$ cat src/rtl/mario_sprite_sequencer.sv
// Big-Mario sprite sequencer: walk/jump frame FSM plus a 2-stage ROM address/colour pipeline.
// Optional macro MARIO_MIRROR_EN enables horizontal mirroring via facing_left.
module mario_sprite_sequencer #(
  parameter int          SPR_W     = 21,
  parameter int          SPR_H     = 41,
  parameter int          ANIM_DIV  = 6,
  parameter logic [23:0] KEY_COLOR = 24'h800080
) (
  input  logic        Clk,
  input  logic        Reset_n,
  input  logic        frame_tick,
  input  logic        walking,
  input  logic        airborne,
  input  logic        facing_left,
  input  logic [9:0]  mario_x,
  input  logic [9:0]  mario_y,
  input  logic        pix_req,
  input  logic [9:0]  draw_x,
  input  logic [9:0]  draw_y,
  output logic [9:0]  rom_address,
  output logic [2:0]  frame_sel,
  input  logic [23:0] rom_color,
  output logic        pix_valid,
  output logic [23:0] pix_color,
  output logic        pix_opaque
);

  typedef enum logic [2:0] {
    ST_STAND = 3'd0,
    ST_WALK1 = 3'd1,
    ST_WALK2 = 3'd2,
    ST_WALK3 = 3'd3,
    ST_JUMP  = 3'd4
  } anim_state_e;

  localparam logic [5:0] CNT_LAST = 6'(ANIM_DIV - 1);

  anim_state_e state_q;
  logic [5:0]  cnt_q;
  logic [2:0]  frame_sel_q;

  // frame_sel is written together with the state so the ROM mux follows on the cycle after the tick.
  always_ff @(posedge Clk) begin
    if (!Reset_n) begin
      state_q     <= ST_STAND;
      cnt_q       <= '0;
      frame_sel_q <= 3'd0;
    end else if (frame_tick) begin
      if (airborne) begin
        state_q     <= ST_JUMP;
        cnt_q       <= '0;
        frame_sel_q <= 3'd4;
      end else if (!walking) begin
        state_q     <= ST_STAND;
        cnt_q       <= '0;
        frame_sel_q <= 3'd0;
      end else if (state_q == ST_STAND || state_q == ST_JUMP) begin
        state_q     <= ST_WALK1;
        cnt_q       <= '0;
        frame_sel_q <= 3'd1;
      end else if (cnt_q == CNT_LAST) begin
        cnt_q <= '0;
        case (state_q)
          ST_WALK1: begin state_q <= ST_WALK2; frame_sel_q <= 3'd2; end
          ST_WALK2: begin state_q <= ST_WALK3; frame_sel_q <= 3'd3; end
          default:  begin state_q <= ST_WALK1; frame_sel_q <= 3'd1; end
        endcase
      end else begin
        cnt_q <= cnt_q + 6'd1;
      end
    end
  end

  logic [10:0] dx_d, dy_d;
  logic        inbox_d;
  logic [9:0]  col_d;
  logic [9:0]  addr_d;

  assign dx_d    = {1'b0, draw_x} - {1'b0, mario_x};
  assign dy_d    = {1'b0, draw_y} - {1'b0, mario_y};
  assign inbox_d = !dx_d[10] && (dx_d < 11'(SPR_W)) && !dy_d[10] && (dy_d < 11'(SPR_H));

`ifdef MARIO_MIRROR_EN
  assign col_d = facing_left ? (10'(SPR_W - 1) - dx_d[9:0]) : dx_d[9:0];
`else
  logic unused_facing_left;
  assign unused_facing_left = facing_left;
  assign col_d = dx_d[9:0];
`endif

  // Inside the box dy*SPR_W+col tops out at 860, so 10-bit arithmetic cannot wrap.
  assign addr_d = inbox_d ? (dy_d[9:0] * 10'(SPR_W) + col_d) : 10'd0;

  logic [9:0]  rom_address_q;
  logic        v1_q, in1_q;
  logic        pix_valid_q, pix_opaque_q;
  logic [23:0] pix_color_q;

  always_ff @(posedge Clk) begin
    if (!Reset_n) begin
      rom_address_q <= '0;
      v1_q          <= 1'b0;
      in1_q         <= 1'b0;
      pix_valid_q   <= 1'b0;
      pix_color_q   <= '0;
      pix_opaque_q  <= 1'b0;
    end else begin
      rom_address_q <= addr_d;
      v1_q          <= pix_req;
      in1_q         <= inbox_d;
      pix_valid_q   <= v1_q;
      pix_color_q   <= in1_q ? rom_color : 24'd0;
      pix_opaque_q  <= in1_q && (rom_color != KEY_COLOR);
    end
  end

  assign rom_address = rom_address_q;
  assign frame_sel   = frame_sel_q;
  assign pix_valid   = pix_valid_q;
  assign pix_color   = pix_color_q;
  assign pix_opaque  = pix_opaque_q;

endmodule

$ cat config.mk
export PLATFORM = ihp-sg13g2
export DESIGN_NAME = mario_sprite_sequencer
export DESIGN_NICKNAME = d
export VERILOG_FILES = /design/src/rtl/mario_sprite_sequencer.sv
export SDC_FILE = /design/constraint.sdc
export NUM_CORES = 1
export LEC_CHECK = 0
export BUFFER_PORTS_ARGS = -buffer_cell sg13g2_buf_2
export CELL_PAD_IN_SITES_DETAIL_PLACEMENT = 0
export CELL_PAD_IN_SITES_GLOBAL_PLACEMENT = 1
export CORE_ASPECT_RATIO = 1.4
export CORE_MARGIN = 20
export CORE_UTILIZATION = 35
export CTS_BUF_LIST = sg13g2_buf_4 sg13g2_buf_8
export DETAILED_ROUTE_END_ITERATION = 7
export PLACE_DENSITY = 0.84
export SLEW_MARGIN = 20
export SYNTH_ARGS = -nofsm -noshare
export SYNTH_HDL_FRONTEND = slang
export SYNTH_SLANG_ARGS = --single-unit
$ cat constraint.sdc
create_clock -name Clk -period 1.96 [get_ports Clk]
set_input_delay 0.196 -clock Clk [delete_from_list [all_inputs] [get_ports Clk]]
set_output_delay 0.196 -clock Clk [all_outputs]
set_load 0.03 [all_outputs]
; ---- After elaboration in Yosys (flattened, before gate mapping)
; Cells that the tools add are included.
[totals]
ff_bits = 47
[classes]
multipliers = 1
n_addsub = 4
n_reduce_logical = 11
n_lt_le_gt_ge = 2
eq_ne = 6
mux = 9
[op_table]
columns = op, count
row1 = $mux 6, 4
row2 = $ne 24x24->1 const B, 1
row3 = $sub 10x10->11, 2
row4 = $mux 3, 4
row5 = $lt 11x5->1 const B, 1
row6 = $lt 11x6->1 const B, 1
row7 = $add 10x10->10, 1
row8 = $mul 10x5->10 const B, 1
row9 = $add 6x1->6 const B, 1
row10 = $eq 6x3->1 const B, 1
row11 = $reduce_and 2->1, 3
row12 = $logic_and 1x1->1, 4
row13 = $ne 4x1->1 const B, 1
row14 = $pmux 2 s2, 1
row15 = $eq 3x1->1 const B, 1
row16 = $eq 3x2->1 const B, 1
row17 = $eq 3x3->1 const B, 1
row18 = $logic_not 3->1, 1
row19 = $logic_not 1->1, 2
row20 = $logic_or 1x1->1, 1

; ---- Longest topological paths before layout
; Gate-level depths: netlist of run 1.
[depth]
ltp_word = 6
mapped_depth = 16
depth_no_buf = 13

; ---- Least setup slack after synthesis of run 1
; OpenSTA, ideal clock, no wires.
[synth_path]
path_kind = input -> register
startpoint = input draw_y[0]
endpoint = register rom_address_q[7] (netlist: rom_address[7])
t_arrival_ns = 1.877
path_slack_ns = -0.034
required_ns = 1.844
n_path_buf = 2
cell_stages = 15
path_cell_list = nand2b_1 a221oi_1 buf_2 or2_1 buf_4 a21oi_2 nor3_2 xnor2_1 xnor2_1 xnor2_1 a221oi_1 nor2_1 xnor2_1 xnor2_1 and2_1
[synth_via]
elab_chain_len = 5
word_cells_on_any_way = 8
cone_classes = add/sub (2) / mul (1) / order compare (1) / reduce/logical (4)
[synth_rtl]
columns = element, line
row1 = start: declaration, 19  ; input logic [9:0] draw_y,
row2 = $sub 10x10->11 *, 80  ; assign dy_d = {1'b0, draw_y} - {1'b0, mario_y};
row3 = branches (longest 4 deep; another with $mul 10x5->10), -
row4 = end signal: assignment, 108  ; rom_address_q <= addr_d;
row5 = end: declaration, 94  ; logic [9:0] rom_address_q;
; Mark *: on every way between the ends.
; A chain may end at the register's enable or synchronous reset.

; ---- Worst setup path after layout of run 1
[layout_path]
startpoint = input mario_y[1]
endpoint = register rom_address_q[8] (netlist: rom_address[8])
[layout_via]
elab_chain_len = 5
word_cells_on_any_way = 8
cone_classes = add/sub (2) / mul (1) / order compare (1) / reduce/logical (4)
[layout_rtl]
columns = element, line
row1 = start: declaration, 16  ; input logic [9:0] mario_y,
row2 = $sub 10x10->11 *, 80
row3 = branches (longest 4 deep; another with $mul 10x5->10), -
; Marked as above.

==> flow_metrics.py, run 1 <==
metrics = {
    "job": {
        "max_cap_violations": 0,
    },
    "floorplan": {
        "die_y_um": 211,
        "num_rows": 44,
        "tap_cells": 0,
        "coreArea_sq_mm": 0.0202,
        "initial_utilization_pct": 36.0,
        "dieArea_sq_mm": 0.0341,
        "die_w_um": 162,
        "io_pins": 110,
    },
    "final_layout": {
        "nFillCells": 1250,
        "drive_gt1_share_pct": 20.1,
        "num_antenna_cells": 0,
        "utilization_pct": 52.1,
        "syn_to_final_growth_pct": 44.7,
        "instances_no_fill": 911,
        "nets": 983,
    },
    "drt": {
        "dr_total_vias": 4913,
        "wl_metal2_mm": 10.4,
        "wl_metal4_mm": 1.06,
        "wire_per_inst_um": 20.1,
        "drt_first_pass_iters": 5,
        "vias_per_cell": 5.39,
        "ant_nets": 0,
        "drt_iter0_drc": 293,
        "wl_mm": 18.3,
        "drc": 0,
        "dr_wl_metal3_mm": 6.91,
    },
    "worst_setup_path": {
        "slowest_delay_ps": 260,
        "ff2ff_path_depth": 7,
        "endpoint_kind": "register",
        "crit_chain": "buf_16 -> nand2b_1 -> a221oi_1 -> or2_2 -> nand3_1 -> buf_1 -> nand3_1 -> buf_2 -> nor4_2 -> nor4_2 -> xnor2_1 -> xnor2_1 -> xnor2_1 -> xnor2_1 -> xnor2_1 -> nor2_1",
        "crit_slowest_cell": "a221oi_1",
        "crit_path_frequent_cell": "xnor2_1",
        "cp-start-kind": "primary input",
        "arrival_ps": 2130,
        "worstSetupPathType": "in2reg",
        "critPathMaxFanout": 7,
        "required_ps": 2020,
    },
    "logic_synthesis": {
        "synth.most_common_cell": "nor2_1",
        "yosys-top-cells-area": "dfrbpq_1 32%, xnor2_1 10%, nor2_1 5.9%, o21ai_1 5.1%, a221oi_1 4.8%",
        "syn_area_per_cell_sq_um": 13.3,
        "synth_top_area_cell": "dfrbpq_1",
        "synthFlopType": "dfrbpq_1",
        "yosysWarnings": 1,
        "synth.distinct_cells": 38,
        "syn_area_sq_mm": 0.00727,
        "syn_inst": 547,
        "yosysSeqAreaShare_pct": 31.7,
        "ys_ff_latch": 47,
        "yosysTopAreaCellShare_pct": 31.7,
        "ys_top_cells_by_count": "59 x nor2_1, 50 x xnor2_1, 47 x dfrbpq_1, 41 x o21ai_1, 37 x and2_1",
    },
    "place": {
        "pre_cts_ws_ps": -324,
        "gp_congestion": 0.582,
        "dp_cells": 850,
        "portBuffers": 108,
        "hpwlAfterDp_mm": 15.5,
    },
    "power_and_ir_drop": {
        "max-vdd-ir-drop_uv": 7530,
        "total_power_w": 0.00322,
        "p_leak_nw": 649,
        "powerDensity_mw_per_mm2": 306,
    },
    "clock_tree": {
        "ctsHoldBuffers": 0,
        "htree_levels": 3,
        "numCtsBuffers": 9,
        "clk_pin_slew_ps": 30,
        "root_buffer": "buf_8",
        "clock_sinks": 47,
        "clockBufferDepth": 2,
        "cts_tree": "done",
        "clock_latency_ps": 170,
    },
    "sta": {
        "layout_min_cycle_time_ps": 2070,
        "drv_fanout": 0,
        "slew_headroom_pct": 87.2,
        "fin_skew_ps": 2.56,
        "rsz0062_at_grt": "true",
        "post-route-period-util_pct": 106,
        "layout_setup_ws_ps": -112,
        "max_freq_ghz": 0.483,
        "tightest_slew_ps": 322,
        "maxSlewViolCount": 0,
        "hold_violations": 0,
        "whs_ps": 175,
        "setup_viol": 10,
    },
    "hold_path": {
        "hold_depth": 2,
        "hold_path_class": "in2reg",
    },
    "global_route": {
        "grt_max_degree": 9,
        "grt_pass1_wl_mm": 29.3,
        "antenna_found_initial": 0,
        "grt_pass1_vias": 4836,
        "overflow": 0,
        "grt_use_total_pct": 7.23,
    },
    "status": {
        "status": "finished with violations",
        "violations": "setup timing",
    },
}
## registers in the layout, summed over array words and instances, names as in the netlist
| signal | cells |
|---|---|
| cnt_q | 6 |
| frame_sel | 3 |
| in1_q | 1 |
| pix_color | 24 |
| pix_opaque | 1 |
| pix_valid | 1 |
| rom_address | 10 |
| v1_q | 1 |
## cells in the final DEF, fill, tap and decap left out, drive strengths merged
cell	count
dfrbpq	47
nand3	21
mux2	2
o21ai	41
buf	342
nand4	12
nor3	27
a221oi	24
nor4	16
nand3b	2
a21o	4
nor2b	23
inv	27
or3	6
nor2	60
and4	5
tiehi	47
a21oi	32
or4	2
nand2b	25
and2	37
xnor2	50
or2	6
nand2	34
xor2	9
and3	4
a22oi	6
## logic make-up (layout without fill, tap and decap cells)
family | count (synthesis) | in the layout | synth area share (%)
flops | 47 | 47 | 31.7
simple gates | 280 | 280 | 35.2
other cells | 1 | 47 | 0.0999
xor+xnor | 59 | 59 | 11.8
compound gates | 107 | 107 | 15.7
mux | 2 | 2 | 0.499
buf+inv | 51 | 369 | 5.04
## cell type report
cell class	instances	area [sq um]	share of cell area, %
clock inverter	1	5.44	0.0518
sequential	47	2300	21.9
multi-input combinational	448	4680	44.5
clock buffer	9	212	2.02
tie	47	341	3.24
timing repair buffer	333	2830	26.9
inverter	26	145	1.38
## critical path, delay by kind of cell
family	cells	cell delay, ps
and+or+nand+nor	7	740
xor gates and xnor gates	5	690
buffers and inverters	3	260
AOI/OAI and AO/OA	1	260
## through the flow
step	setup TNS, ps	area, sq um
2_1_floorplan	-68.2	7620
5_1_grt	-2080	10500
3_5_place_dp	-2380	9700
3_3_place_gp	-2190	9700
4_1_cts	-126	10300
6_report	-470	10500
## final timing paths
check                   from        endpoint  slack [ps]
hold / removal       pix_req            v1_q         170
setup / recovery  mario_y[1]  rom_address[8]        -110
hold reg to reg         v1_q       pix_valid         270
setup reg to reg    cnt_q[1]    frame_sel[0]         730
## routing by layer
layer	share of wire, %	track usage (%)	vias up
Metal1	-	-	2633
Metal2	57	20.1	2088
Metal3	38	9.71	192
Metal4	5.8	0.344	0
Metal5	0	0	-
## repair_timing
action | 4_1_cts | 5_1_grt
pin swaps | 37 | 34
endpoints found under the setup margin | 10 | 11
setup buffers | 37 | 15
gates resized for setup | 21 | 10
## power breakdown
part	switching (W)	internal, W
clock network	0.000217	0.000338
logic	0.000680	0.000676
registers	0.00000174	0.00130
Note: power is estimated with default switching activity, not from simulation.
==> inputs of run 2 (changes only) <==
SKIP_CTS_REPAIR_TIMING = 1   (was default)
==> run 2 against run 1 <==
The run still ends with setup timing unresolved. Non-clock buffer count fell by 12. Clock skew hardly changed. Worst setup slack worse by 39 ps. Global-route usage down 0.28 points. Combinational power is essentially flat. Largest cell class unchanged.
==> flow_metrics.py, run 2 (synthesis results as in run 1) <==
metrics = {
    "clock_tree": {
        "root_buffer": "buf_8",
        "clock_latency_ps": 170,
        "clk_pin_slew_ps": 30,
        "clock_sinks": 47,
        "htree_levels": 3,
        "clockBufferDepth": 2,
        "cts_tree": "done",
        "numCtsBuffers": 9,
    },
    "final_layout": {
        "largest_register_ffs": 24,
        "drive_gt1_share_pct": 20.8,
        "nets": 971,
        "num_antenna_cells": 0,
        "syn_to_final_growth_pct": 43.5,
        "nFillCells": 1267,
        "utilization_pct": 51.6,
        "mostFrequentLayoutCells": "181 x buf_1, 128 x buf_2, 54 x nor2_1",
        "layout_commonest_cell": "buf_1",
        "postLayoutCellArea_sq_mm": 0.0104,
    },
    "drt": {
        "wire_per_inst_um": 20.3,
        "wl_mm": 18.2,
        "drt_iter0_drc": 274,
        "ant_nets": 0,
        "dr_total_vias": 4839,
        "vias_per_cell": 5.38,
        "drc": 0,
        "drt_first_pass_iters": 4,
    },
    "sta": {
        "setup_tns_ps": -773,
        "max_freq_ghz": 0.474,
        "drv_fanout": 0,
        "layout_min_cycle_time_ps": 2110,
        "maxSlewViolCount": 0,
        "whs_ps": 175,
        "layout_setup_ws_ps": -151,
        "rsz0062_at_grt": "true",
        "post-route-period-util_pct": 108,
        "tightest_slew_ps": 322,
        "slew_headroom_pct": 87.2,
        "fin_skew_ps": 2.56,
        "hold_violations": 0,
        "setup_viol": 10,
    },
    "floorplan": {
        "die_w_um": 162,
        "io_pins": 110,
        "num_rows": 44,
        "initial_utilization_pct": 36.0,
        "tap_cells": 0,
        "die_y_um": 211,
        "coreArea_sq_mm": 0.0202,
        "dieArea_sq_mm": 0.0341,
    },
    "global_route": {
        "grt_use_metal3_pct": 9.57,
        "grt_max_degree": 9,
        "antenna_found_initial": 0,
        "grt_pass1_wl_mm": 28.2,
        "overflow": 0,
        "grt.metal2_usage_pct": 19.0,
        "use_metal4_pct": 0.330,
        "top_usage_layer": "Metal2",
        "grt_pass1_vias": 4656,
        "grt_use_total_pct": 6.94,
    },
    "place": {
        "hpwlAfterDp_mm": 15.5,
        "portBuffers": 108,
        "gp_congestion": 0.582,
        "pre_cts_ws_ps": -324,
        "place_area_sq_mm": 0.00970,
    },
    "worst_setup_path": {
        "cp-start-kind": "primary input",
        "arrival_ps": 2170,
        "required_ps": 2020,
        "endpoint_kind": "register",
        "critPathMaxFanout": 6,
        "worstSetupPathType": "in2reg",
    },
    "status": {
        "status": "finished with violations",
        "violations": "setup timing",
    },
    "hold_path": {
        "hold_path_class": "in2reg",
    },
    "power_and_ir_drop": {
        "p_leak_nw": 652,
        "max-vdd-ir-drop_uv": 7540,
        "powerDensity_mw_per_mm2": 307,
    },
    "job": {
        "max_cap_violations": 0,
    },
}
-- run 2: report_power, final --
| part | internal, W | switching [W] | total, W |
|---|---|---|---|
| Clock | 0.000338 | 0.000217 | 0.000555 |
| Sequential | 0.00130 | 0.00000174 | 0.00131 |
| Combinational | 0.000662 | 0.000679 | 0.00134 |
-- run 2: critical path: stages --
cell	delay, ps
buf_2	70
buf_1	70
nand2b_1	60
nand2_1	120
nor2_2	160
buf_2	130
nor4_1	50
o21ai_1	130
and4_2	280
buf_2	110
a21oi_1	60
or2_1	110
a221oi_1	190
xnor2_1	160
xnor2_1	130
xnor2_1	110
nor2_1	40
-- run 2: final timing paths --
check,startpoint,end,slack (ps),depth (start not counted)
min,pix_req,v1_q,170,2
min reg2reg,v1_q,pix_valid,270,1
max,mario_y[2],rom_address[8],-150,17
max reg2reg,cnt_q[1],frame_sel[0],730,7
-- run 2: cell type report --
| cell class | count | area [sq um] | area share [%] |
|---|---|---|---|
| Timing Repair Buffer | 321 | 2720 | 26.0 |
| Clock inverter | 1 | 5.44 | 0.0522 |
| Multi-Input combinational cell | 448 | 4710 | 45.1 |
| Tie cell | 47 | 341 | 3.27 |
| Inverter | 26 | 145 | 1.39 |
| Sequential cell | 47 | 2300 | 22.1 |
| Clock buffer | 9 | 212 | 2.04 |
-- run 2: metal layers --
| layer | vias up | wire (um) |
|---|---|---|
| Metal5 | - | 0 |
| Metal4 | 0 | 1070 |
| Metal3 | 173 | 6880 |
| Metal2 | 2057 | 10300 |
| Metal1 | 2609 | - |
-- run 2: per-stage QoR --
step           power (W)  std cells
3_3_place_gp     0.00249        850
6_report         0.00320        899
3_5_place_dp     0.00252        850
5_1_grt          0.00338        899
2_1_floorplan    0.00213        593
4_1_cts          0.00308        860
